File: src/rtl/cpu_trace_pkg.sv
// ---------------------------------------------------------------------------
// cpu_trace_pkg
//   Shared definitions for the CPU trace buffer: FSM state encodings, record
//   geometry, word-index constants and the record-to-word selector.
// ---------------------------------------------------------------------------
package cpu_trace_pkg;

  typedef enum logic [1:0] {
    ST_IDLE  = 2'b00,
    ST_ARMED = 2'b01,
    ST_RUN   = 2'b10
  } state_e;

  localparam int REC_W         = 96;
  localparam int WORDS_PER_REC = 3;

  // Word order on the output stream: PC first, ALU result closes the record.
  localparam logic [1:0] W_PC   = 2'd0;
  localparam logic [1:0] W_INST = 2'd1;
  localparam logic [1:0] W_ALU  = 2'(WORDS_PER_REC - 1);

  // Record layout is {Pc, Inst, ALU_out}, Pc in the top 32 bits.
  function automatic logic [31:0] rec_word(input logic [REC_W-1:0] rec,
                                           input logic [1:0]       idx);
    logic [31:0] w;
    case (idx)
      W_PC:    w = rec[95:64];
      W_INST:  w = rec[63:32];
      W_ALU:   w = rec[31:0];
      default: w = 32'h0000_0000;
    endcase
    return w;
  endfunction

endpackage

File: src/rtl/cpu_trace_buffer_if.sv
// ---------------------------------------------------------------------------
// cpu_trace_buffer_if
//   Word stream from the trace buffer to the debug/UART consumer.
//   Out_valid/Out_data/Out_last : driven by the buffer (master)
//   Out_ready                   : driven by the consumer (slave)
// ---------------------------------------------------------------------------
interface cpu_trace_buffer_if;
  logic        Out_valid;
  logic [31:0] Out_data;
  logic        Out_last;
  logic        Out_ready;

  modport master (output Out_valid, output Out_data, output Out_last, input Out_ready);
  modport slave  (input Out_valid, input Out_data, input Out_last, output Out_ready);
endinterface

File: src/rtl/trace_fifo.sv
// ---------------------------------------------------------------------------
// trace_fifo
//   Synchronous record FIFO, REC_W bits wide, DEPTH entries.
//   clk_i/rst_ni   : clock, asynchronous active-low reset
//   push_i/data_i  : write request and record; accepted when not full, or
//                    when full and a pop happens in the same cycle
//   pop_i          : remove head (ignored when empty)
//   full_o/empty_o : current occupancy flags
//   count_nxt_o    : occupancy after this edge
//   head_nxt_o     : head record after this edge (valid when count_nxt_o != 0)
// ---------------------------------------------------------------------------
module trace_fifo
  import cpu_trace_pkg::*;
#(
  parameter int DEPTH = 16,
  parameter int AW    = 4
) (
  input  logic             clk_i,
  input  logic             rst_ni,
  input  logic             push_i,
  input  logic [REC_W-1:0] data_i,
  input  logic             pop_i,
  output logic             full_o,
  output logic             empty_o,
  output logic [AW:0]      count_nxt_o,
  output logic [REC_W-1:0] head_nxt_o
);

  localparam logic [AW:0] DEPTH_C = (AW+1)'(DEPTH);

  logic [REC_W-1:0] mem_q [DEPTH];
  logic [AW:0]      wr_q, rd_q, wr_d, rd_d, count_s;
  logic             pop_ok_s, push_ok_s;

  assign count_s   = wr_q - rd_q;
  assign full_o    = (count_s == DEPTH_C);
  assign empty_o   = (count_s == '0);
  assign pop_ok_s  = pop_i && !empty_o;
  // A pop in the same cycle frees the slot a full FIFO needs for the push.
  assign push_ok_s = push_i && (!full_o || pop_ok_s);

  assign wr_d        = wr_q + {{AW{1'b0}}, push_ok_s};
  assign rd_d        = rd_q + {{AW{1'b0}}, pop_ok_s};
  assign count_nxt_o = wr_d - rd_d;

  // The incoming record becomes the head only when it lands in the slot the
  // read pointer is about to point at (FIFO empty after any pop).
  assign head_nxt_o = (push_ok_s && (wr_q[AW-1:0] == rd_d[AW-1:0])) ? data_i
                                                                     : mem_q[rd_d[AW-1:0]];

  // Read/write pointers.
  always_ff @(posedge clk_i or negedge rst_ni) begin
    if (!rst_ni) begin
      wr_q <= '0;
      rd_q <= '0;
    end else begin
      wr_q <= wr_d;
      rd_q <= rd_d;
    end
  end

  // Record storage; contents are don't-care until written.
  always_ff @(posedge clk_i) begin
    if (push_ok_s) begin
      mem_q[wr_q[AW-1:0]] <= data_i;
    end
  end

endmodule

File: src/rtl/cpu_trace_buffer.sv
// ---------------------------------------------------------------------------
// cpu_trace_buffer
//   Captures {Pc, Inst, ALU_out} of every retired instruction once a trigger
//   fires and streams each record out as three 32-bit words.
//   Clk, Rst_n          : clock, asynchronous active-low reset
//   Pc/Inst/ALU_out     : retiring instruction, qualified by Retire
//   Arm/Stop            : control pulses (Stop has priority)
//   Trig_any/Trig_pc    : trigger on first retire, or on a matching PC
//   out_if (master)     : Out_valid/Out_data/Out_last/Out_ready word stream
//   Count               : records stored, 0..DEPTH
//   Dropped/Drop_cnt    : sticky loss flag, saturating loss counter
//   State               : 00 IDLE, 01 ARMED, 10 RUN
// ---------------------------------------------------------------------------
module cpu_trace_buffer
  import cpu_trace_pkg::*;
#(
  parameter int DEPTH = 16,
  parameter int AW    = 4
) (
  input  logic                Clk,
  input  logic                Rst_n,
  input  logic [31:0]         Pc,
  input  logic [31:0]         Inst,
  input  logic [31:0]         ALU_out,
  input  logic                Retire,
  input  logic                Arm,
  input  logic                Stop,
  input  logic                Trig_any,
  input  logic [31:0]         Trig_pc,
  cpu_trace_buffer_if.master  out_if,
  output logic [AW:0]         Count,
  output logic                Dropped,
  output logic [7:0]          Drop_cnt,
  output logic [1:0]          State
);

  state_e      state_q, state_d;
  logic [1:0]  idx_q, idx_d;
  logic        out_valid_q, out_valid_d;
  logic [31:0] out_data_q, out_data_d;
  logic        out_last_q, out_last_d;
  logic [AW:0] count_q, count_d;
  logic        dropped_q, dropped_d;
  logic [7:0]  drop_cnt_q, drop_cnt_d;

  logic             hs_s, pop_s, hit_s, push_s, drop_s;
  logic             fifo_full_s, fifo_empty_s;
  logic [AW:0]      fifo_count_nxt_s;
  logic [REC_W-1:0] fifo_head_nxt_s;

  assign hs_s   = out_valid_q && out_if.Out_ready;
  assign pop_s  = hs_s && (idx_q == W_ALU) && !fifo_empty_s;
  assign hit_s  = Retire && (Trig_any || (Pc == Trig_pc));
  // The triggering instruction is itself captured; Stop suppresses capture.
  assign push_s = !Stop && Retire &&
                  ((state_q == ST_RUN) || ((state_q == ST_ARMED) && hit_s));
  assign drop_s = push_s && fifo_full_s && !pop_s;

  trace_fifo #(
    .DEPTH (DEPTH),
    .AW    (AW)
  ) u_fifo (
    .clk_i       (Clk),
    .rst_ni      (Rst_n),
    .push_i      (push_s),
    .data_i      ({Pc, Inst, ALU_out}),
    .pop_i       (pop_s),
    .full_o      (fifo_full_s),
    .empty_o     (fifo_empty_s),
    .count_nxt_o (fifo_count_nxt_s),
    .head_nxt_o  (fifo_head_nxt_s)
  );

  // Next-state logic: FSM, word index, drop statistics, registered stream outputs.
  always_comb begin
    state_d = state_q;
    if (Stop) begin
      state_d = ST_IDLE;
    end else begin
      case (state_q)
        ST_IDLE: begin
          if (Arm) state_d = ST_ARMED;
          else     state_d = ST_IDLE;
        end
        ST_ARMED: begin
          if (hit_s) state_d = ST_RUN;
          else       state_d = ST_ARMED;
        end
        ST_RUN:  state_d = ST_RUN;
        default: state_d = ST_IDLE;
      endcase
    end

    idx_d = idx_q;
    if (hs_s) begin
      if (idx_q == W_ALU) idx_d = W_PC;
      else                idx_d = idx_q + 2'd1;
    end else begin
      idx_d = idx_q;
    end

    dropped_d  = dropped_q;
    drop_cnt_d = drop_cnt_q;
    if (Arm && !Stop) begin
      dropped_d  = 1'b0;
      drop_cnt_d = 8'd0;
    end else if (drop_s) begin
      dropped_d = 1'b1;
      if (drop_cnt_q != 8'hFF) drop_cnt_d = drop_cnt_q + 8'd1;
      else                     drop_cnt_d = drop_cnt_q;
    end else begin
      dropped_d  = dropped_q;
      drop_cnt_d = drop_cnt_q;
    end

    // Outputs are precomputed from next-state so they leave straight from flops.
    count_d     = fifo_count_nxt_s;
    out_valid_d = (fifo_count_nxt_s != '0);
    if (out_valid_d) begin
      out_data_d = rec_word(fifo_head_nxt_s, idx_d);
      out_last_d = (idx_d == W_ALU);
    end else begin
      out_data_d = 32'h0000_0000;
      out_last_d = 1'b0;
    end
  end

  // State and output registers.
  always_ff @(posedge Clk or negedge Rst_n) begin
    if (!Rst_n) begin
      state_q     <= ST_IDLE;
      idx_q       <= W_PC;
      out_valid_q <= 1'b0;
      out_data_q  <= 32'h0000_0000;
      out_last_q  <= 1'b0;
      count_q     <= '0;
      dropped_q   <= 1'b0;
      drop_cnt_q  <= 8'd0;
    end else begin
      state_q     <= state_d;
      idx_q       <= idx_d;
      out_valid_q <= out_valid_d;
      out_data_q  <= out_data_d;
      out_last_q  <= out_last_d;
      count_q     <= count_d;
      dropped_q   <= dropped_d;
      drop_cnt_q  <= drop_cnt_d;
    end
  end

  assign out_if.Out_valid = out_valid_q;
  assign out_if.Out_data  = out_data_q;
  assign out_if.Out_last  = out_last_q;
  assign Count            = count_q;
  assign Dropped          = dropped_q;
  assign Drop_cnt         = drop_cnt_q;
  assign State            = state_q;

endmodule
File: src/flat_wrapper.sv
// flat-port wrapper written by rule: the top's interface ports become plain ports
module cpu_trace_buffer_flat import cpu_trace_pkg::*;
#(
  parameter int DEPTH = 16,
  parameter int AW    = 4
)
  (Clk, Rst_n, Pc, Inst, ALU_out, Retire, Arm, Stop, Trig_any, Trig_pc, Count, Dropped, Drop_cnt, State, out_if_Out_valid, out_if_Out_data, out_if_Out_last, out_if_Out_ready);
  cpu_trace_buffer_if out_if_i ();
  input  logic Clk;
  input  logic Rst_n;
  input  logic [31:0] Pc;
  input  logic [31:0] Inst;
  input  logic [31:0] ALU_out;
  input  logic Retire;
  input  logic Arm;
  input  logic Stop;
  input  logic Trig_any;
  input  logic [31:0] Trig_pc;
  output logic [AW:0] Count;
  output logic Dropped;
  output logic [7:0] Drop_cnt;
  output logic [1:0] State;
  output wire logic [$bits(out_if_i.Out_valid)-1:0] out_if_Out_valid;
  output wire logic [$bits(out_if_i.Out_data)-1:0] out_if_Out_data;
  output wire logic [$bits(out_if_i.Out_last)-1:0] out_if_Out_last;
  input wire logic [$bits(out_if_i.Out_ready)-1:0] out_if_Out_ready;
  assign out_if_Out_valid = out_if_i.Out_valid;
  assign out_if_Out_data = out_if_i.Out_data;
  assign out_if_Out_last = out_if_i.Out_last;
  assign out_if_i.Out_ready = out_if_Out_ready;
  cpu_trace_buffer #(.DEPTH(DEPTH), .AW(AW)) u_core (.Clk(Clk), .Rst_n(Rst_n), .Pc(Pc), .Inst(Inst), .ALU_out(ALU_out), .Retire(Retire), .Arm(Arm), .Stop(Stop), .Trig_any(Trig_any), .Trig_pc(Trig_pc), .out_if(out_if_i), .Count(Count), .Dropped(Dropped), .Drop_cnt(Drop_cnt), .State(State));
endmodule
File: config.mk
export PLATFORM = asap7
export DESIGN_NAME = cpu_trace_buffer_flat
export DESIGN_NICKNAME = d
export VERILOG_FILES = /design/src/rtl/cpu_trace_pkg.sv /design/src/rtl/cpu_trace_buffer_if.sv /design/src/rtl/trace_fifo.sv /design/src/rtl/cpu_trace_buffer.sv /design/src/flat_wrapper.sv
export SDC_FILE = /design/constraint.sdc
export NUM_CORES = 2
export LEC_CHECK = 0
export ABC_CLOCK_PERIOD_IN_PS = 1509
export BUFFER_PORTS_ARGS = -buffer_cell BUFx2_ASAP7_75t_R
export CAP_MARGIN = 5
export CORE_AREA = 1 1 48 48.2
export CORNER = BC
export CTS_BUF_LIST = BUFx8_ASAP7_75t_R BUFx16f_ASAP7_75t_R
export DETAILED_ROUTE_END_ITERATION = 16
export DIE_AREA = 0 0 49 49.2
export HOLD_SLACK_MARGIN = 3.0
export PLACE_DENSITY = 0.69
export SLEW_MARGIN = 30
export SYNTH_ARGS = -nofsm -noshare
export SYNTH_HDL_FRONTEND = slang
export SYNTH_SLANG_ARGS = --single-unit
File: constraint.sdc
# times in ps, capacitances in fF
create_clock -name Clk -period 1509 [get_ports Clk]
set_clock_uncertainty 20 [all_clocks]
set_input_delay 301.8 -clock Clk [delete_from_list [all_inputs] [get_ports Clk]]
set_output_delay 301.8 -clock Clk [all_outputs]
set_load 2 [all_outputs]
==> run_results.csv <==
group,metric,value,unit
synth,dominantRegCellSynth,"DFFHQNx1",
pwr,clkPwrFrac,15.6,%
cts,numClockSinks,1598,
synth,synth.top_cell.area_share,40.1,%
pwr,power_frac_comb,46.3,%
critical_path,end_kind,"flop",
placement,port_buffers,184,
synth,ys_types,50,
timing,setup_tns,0,ps
routing,wire_per_inst,3.56,um
synth,syn_avg_cell_area,0.130,um2
floorplan,die_h,49.2,um
floorplan,die_area,2410,um2
cells_and_area,area_delta_synth_final,1.86,%
floorplan,ioPinCount,185,
synth,ys_ff_latch,1598,
critical_path,r2r_cells,21,
pwr,ir_drop,2530,uV
synth,ys_warn_count,1,
floorplan,rows,174,
cts,cts_buffer_depth,3,
cts,clkLatencyLatePin,79,ps
routing,dr_total_vias,80200,
cts,htree_levels,3,
floorplan,start_util,50.7,%
pwr,power.leakage,736,nW
cts,tritoncts,"done",
routing,first_pass_iters,4,
hold_path,holdCritPathClass,"flop to flop",
critical_path,path_class,"flop to flop",
routing,drt_wl_total,31100,um
cells_and_area,drive_gt1_share,19.3,%
pwr,switching_share,35.0,%
routing,drt_iter0_markers,2332,
grt,grt_pass1_wl,43800,um
synth,synth.area.top_cells,"DFFHQNx1, AO21x1, NOR2x1",
routing,ant_nets,0,
pwr,p_int,4.96,mW
pwr,p_sw,2.67,mW
critical_path,cp-start-kind,"flop",
synth,yosysMostFrequentCell,"AO21x1",
grt,grt_pass1_vias,68200,
timing,period_minus_slack,940,ps
critical_path,crit_arrival,991,ps
synth,yosysSeqAreaShare,42.2,%
grt,grt_remaining_overflow,0,
hold_path,hold_depth,1,
cells_and_area,antenna_cells,0,
timing,hold_viol_final,0,
cts,cts-root-buf,"BUFx16f",
pwr,seqPwrFrac,38.1,%
routing,via_per_inst,9.20,
synth,syn-instance-count,8623,
synth,synthArstFlopShare,3.88,%
cts,ctsResizeCount,0,
cts,ctsHoldBuffers,0,
timing,setup_viol,0,
outcome,status,"finished, final reports clean",
flow_run,cap_violations,0,
synth,ys_top_cells_by_count,"AO21x1, DFFHQNx1, NOR2x1, BUFx2, INVx1",
critical_path,required,1560,ps
timing,finalMaxSlewViolations,0,
floorplan,die_w,49,um
cells_and_area,final_cells,8712,
placement,hpwl,17700,um
grt,gr-usage-all-layers,14.9,%
timing,fmax,1060,MHz
timing,slew_headroom,10.7,%
pwr,powerDensity,6710,nW/um2
timing,fin_crit_sh,62.3,%
synth,netlist_area,1120,um2
synth,yosys.area.top_type,"DFFHQNx1",
placement,dp_cells,8540,
timing,rsz0062_at_grt,"false",
routing,drcViolationCount,0,
cells_and_area,num-nets-final,8353,
timing,worst_pin_slew,286,ps
placement,place_congestion,0.591,
cts,post-cts-setup-buffer-count,0,
floorplan,fp.coreArea,2200,um2
cts,cts_made_buffers,81,
cts,path_clk_slew,17,ps
grt,grt_max_degree,125,
critical_path,crit_fanout,75,
[cell usage in the layout (no fill, tap or decap), types with 85 or more instances in the layout]
master / synthesis / routed
OR2x2: 187 / 187
OAI22x1: 85 / 85
AO32x1: 90 / 90
OA21x2: 195 / 195
AO21x1: 1893 / 1891
INVx1: 414 / 418
AOI21x1: 93 / 93
OA211x2: 165 / 165
AND2x2: 265 / 257
BUFx2: 815 / 184
AO221x1: 145 / 145
DFFHQNx1: 1536 / 1536
AND3x1: 180 / 172
OA22x2: 175 / 175
BUFx16f: 0 / 118
NAND2x1: 239 / 233
NOR2x1: 1515 / 1515
OAI21x1: 143 / 143
[power groups by stage]
stage               logic (mW)  registers, mW  clock network [mW]
finish                    3.54           2.91                1.19
global route              3.63           2.93                1.24
CTS                       3.46           2.91                1.19
detailed placement        3.45           2.97                   0
global placement          3.43           2.96                   0
floorplan                 2.99           2.92                   0
[logic make-up after synthesis]
logic type      after synthesis  share of synthesized area [%]
flops                      1598                           42.2
fa+ha+maj                     5                         0.0848
simple gates               2559                           20.2
other cells                   1                        0.00391
compound gates             3142                           29.4
buf+inv                    1257                           7.18
xor+xnor                     61                          0.882
[layer usage]
layer  GRT usage [%]  wire [um]
M6                 0         16
M2              35.4      11100
M3              29.8      14600
M4              4.63       4470
M7                 0          4
M5              2.82        867
[critical path, cell delays in order (launching register included)]
cell         delay (ps)
DFFASRHQNx1          43
BUFx6f               41
INVx2                46
NAND2x1              28
MAJx2                23
FAx1                 18
FAx1                 25
XNOR2x2              33
XNOR2x2              32
AOI221x1             15
BUFx3                51
NAND2x2              77
BUFx3                66
BUFx6f               39
BUFx6f               41
BUFx16f              31
AOI21x1              12
AO32x1               24
OA21x2               17
OR3x1                35
OR4x1                30
OA211x2              27
[state kept, by name, summed over array words and instances, names as in the netlist]
name and cells:
u_core.State 2, u_core.out_if.Out_data 32, u_core.u_fifo.rd_q 5, u_core.Count 5, u_core.Dropped 1, u_core.u_fifo.wr_q 5, u_core.u_fifo.mem_q 1536, u_core.out_if.Out_last 1
u_core.Drop_cnt 8, u_core.out_if.Out_valid 1, u_core.idx_q 2
[final timing paths]
| path | end | slack, ps | start |
|---|---|---|---|
| max in group asynchronous | u_core.out_if.Out_data[20] | 1149 | Rst_n |
| min | u_core.Dropped | 20 | u_core.Dropped |
| min in group asynchronous | u_core.Drop_cnt[2] | 213 | Rst_n |
| min reg2reg | u_core.Dropped | 20 | u_core.Dropped |
| max | u_core.out_if.Out_data[6] | 569 | u_core.u_fifo.rd_q[0] |
| max reg2reg | u_core.out_if.Out_data[6] | 569 | u_core.u_fifo.rd_q[0] |
[through the flow]
stage	power, mW	cell area [um2]	setup slack [ps]	utilization, %	hold slack [ps]
6_report	7.64	1140	569	51.7	19.9
5_1_grt	7.80	1140	563	51.7	21.4
4_1_cts	7.56	1130	546	51.3	19.9
3_5_place_dp	6.41	1090	520	49.7	19.7
3_3_place_gp	6.39	1090	523	49.7	19.5
2_1_floorplan	5.91	1120	777	-	18.2
[cell type report]
type                    instances  area [um2]
clock buffers                 102        31.3
fillers                     10700        1070
repair buffers                288        29.9
tie cells                      62        2.71
multi-input cells            5767         568
clock inverters                43        4.17
inverters                     416        18.3
well taps                     436        12.7
flip-flops and latches       1598         471
(Power assumes the default switching activity.)
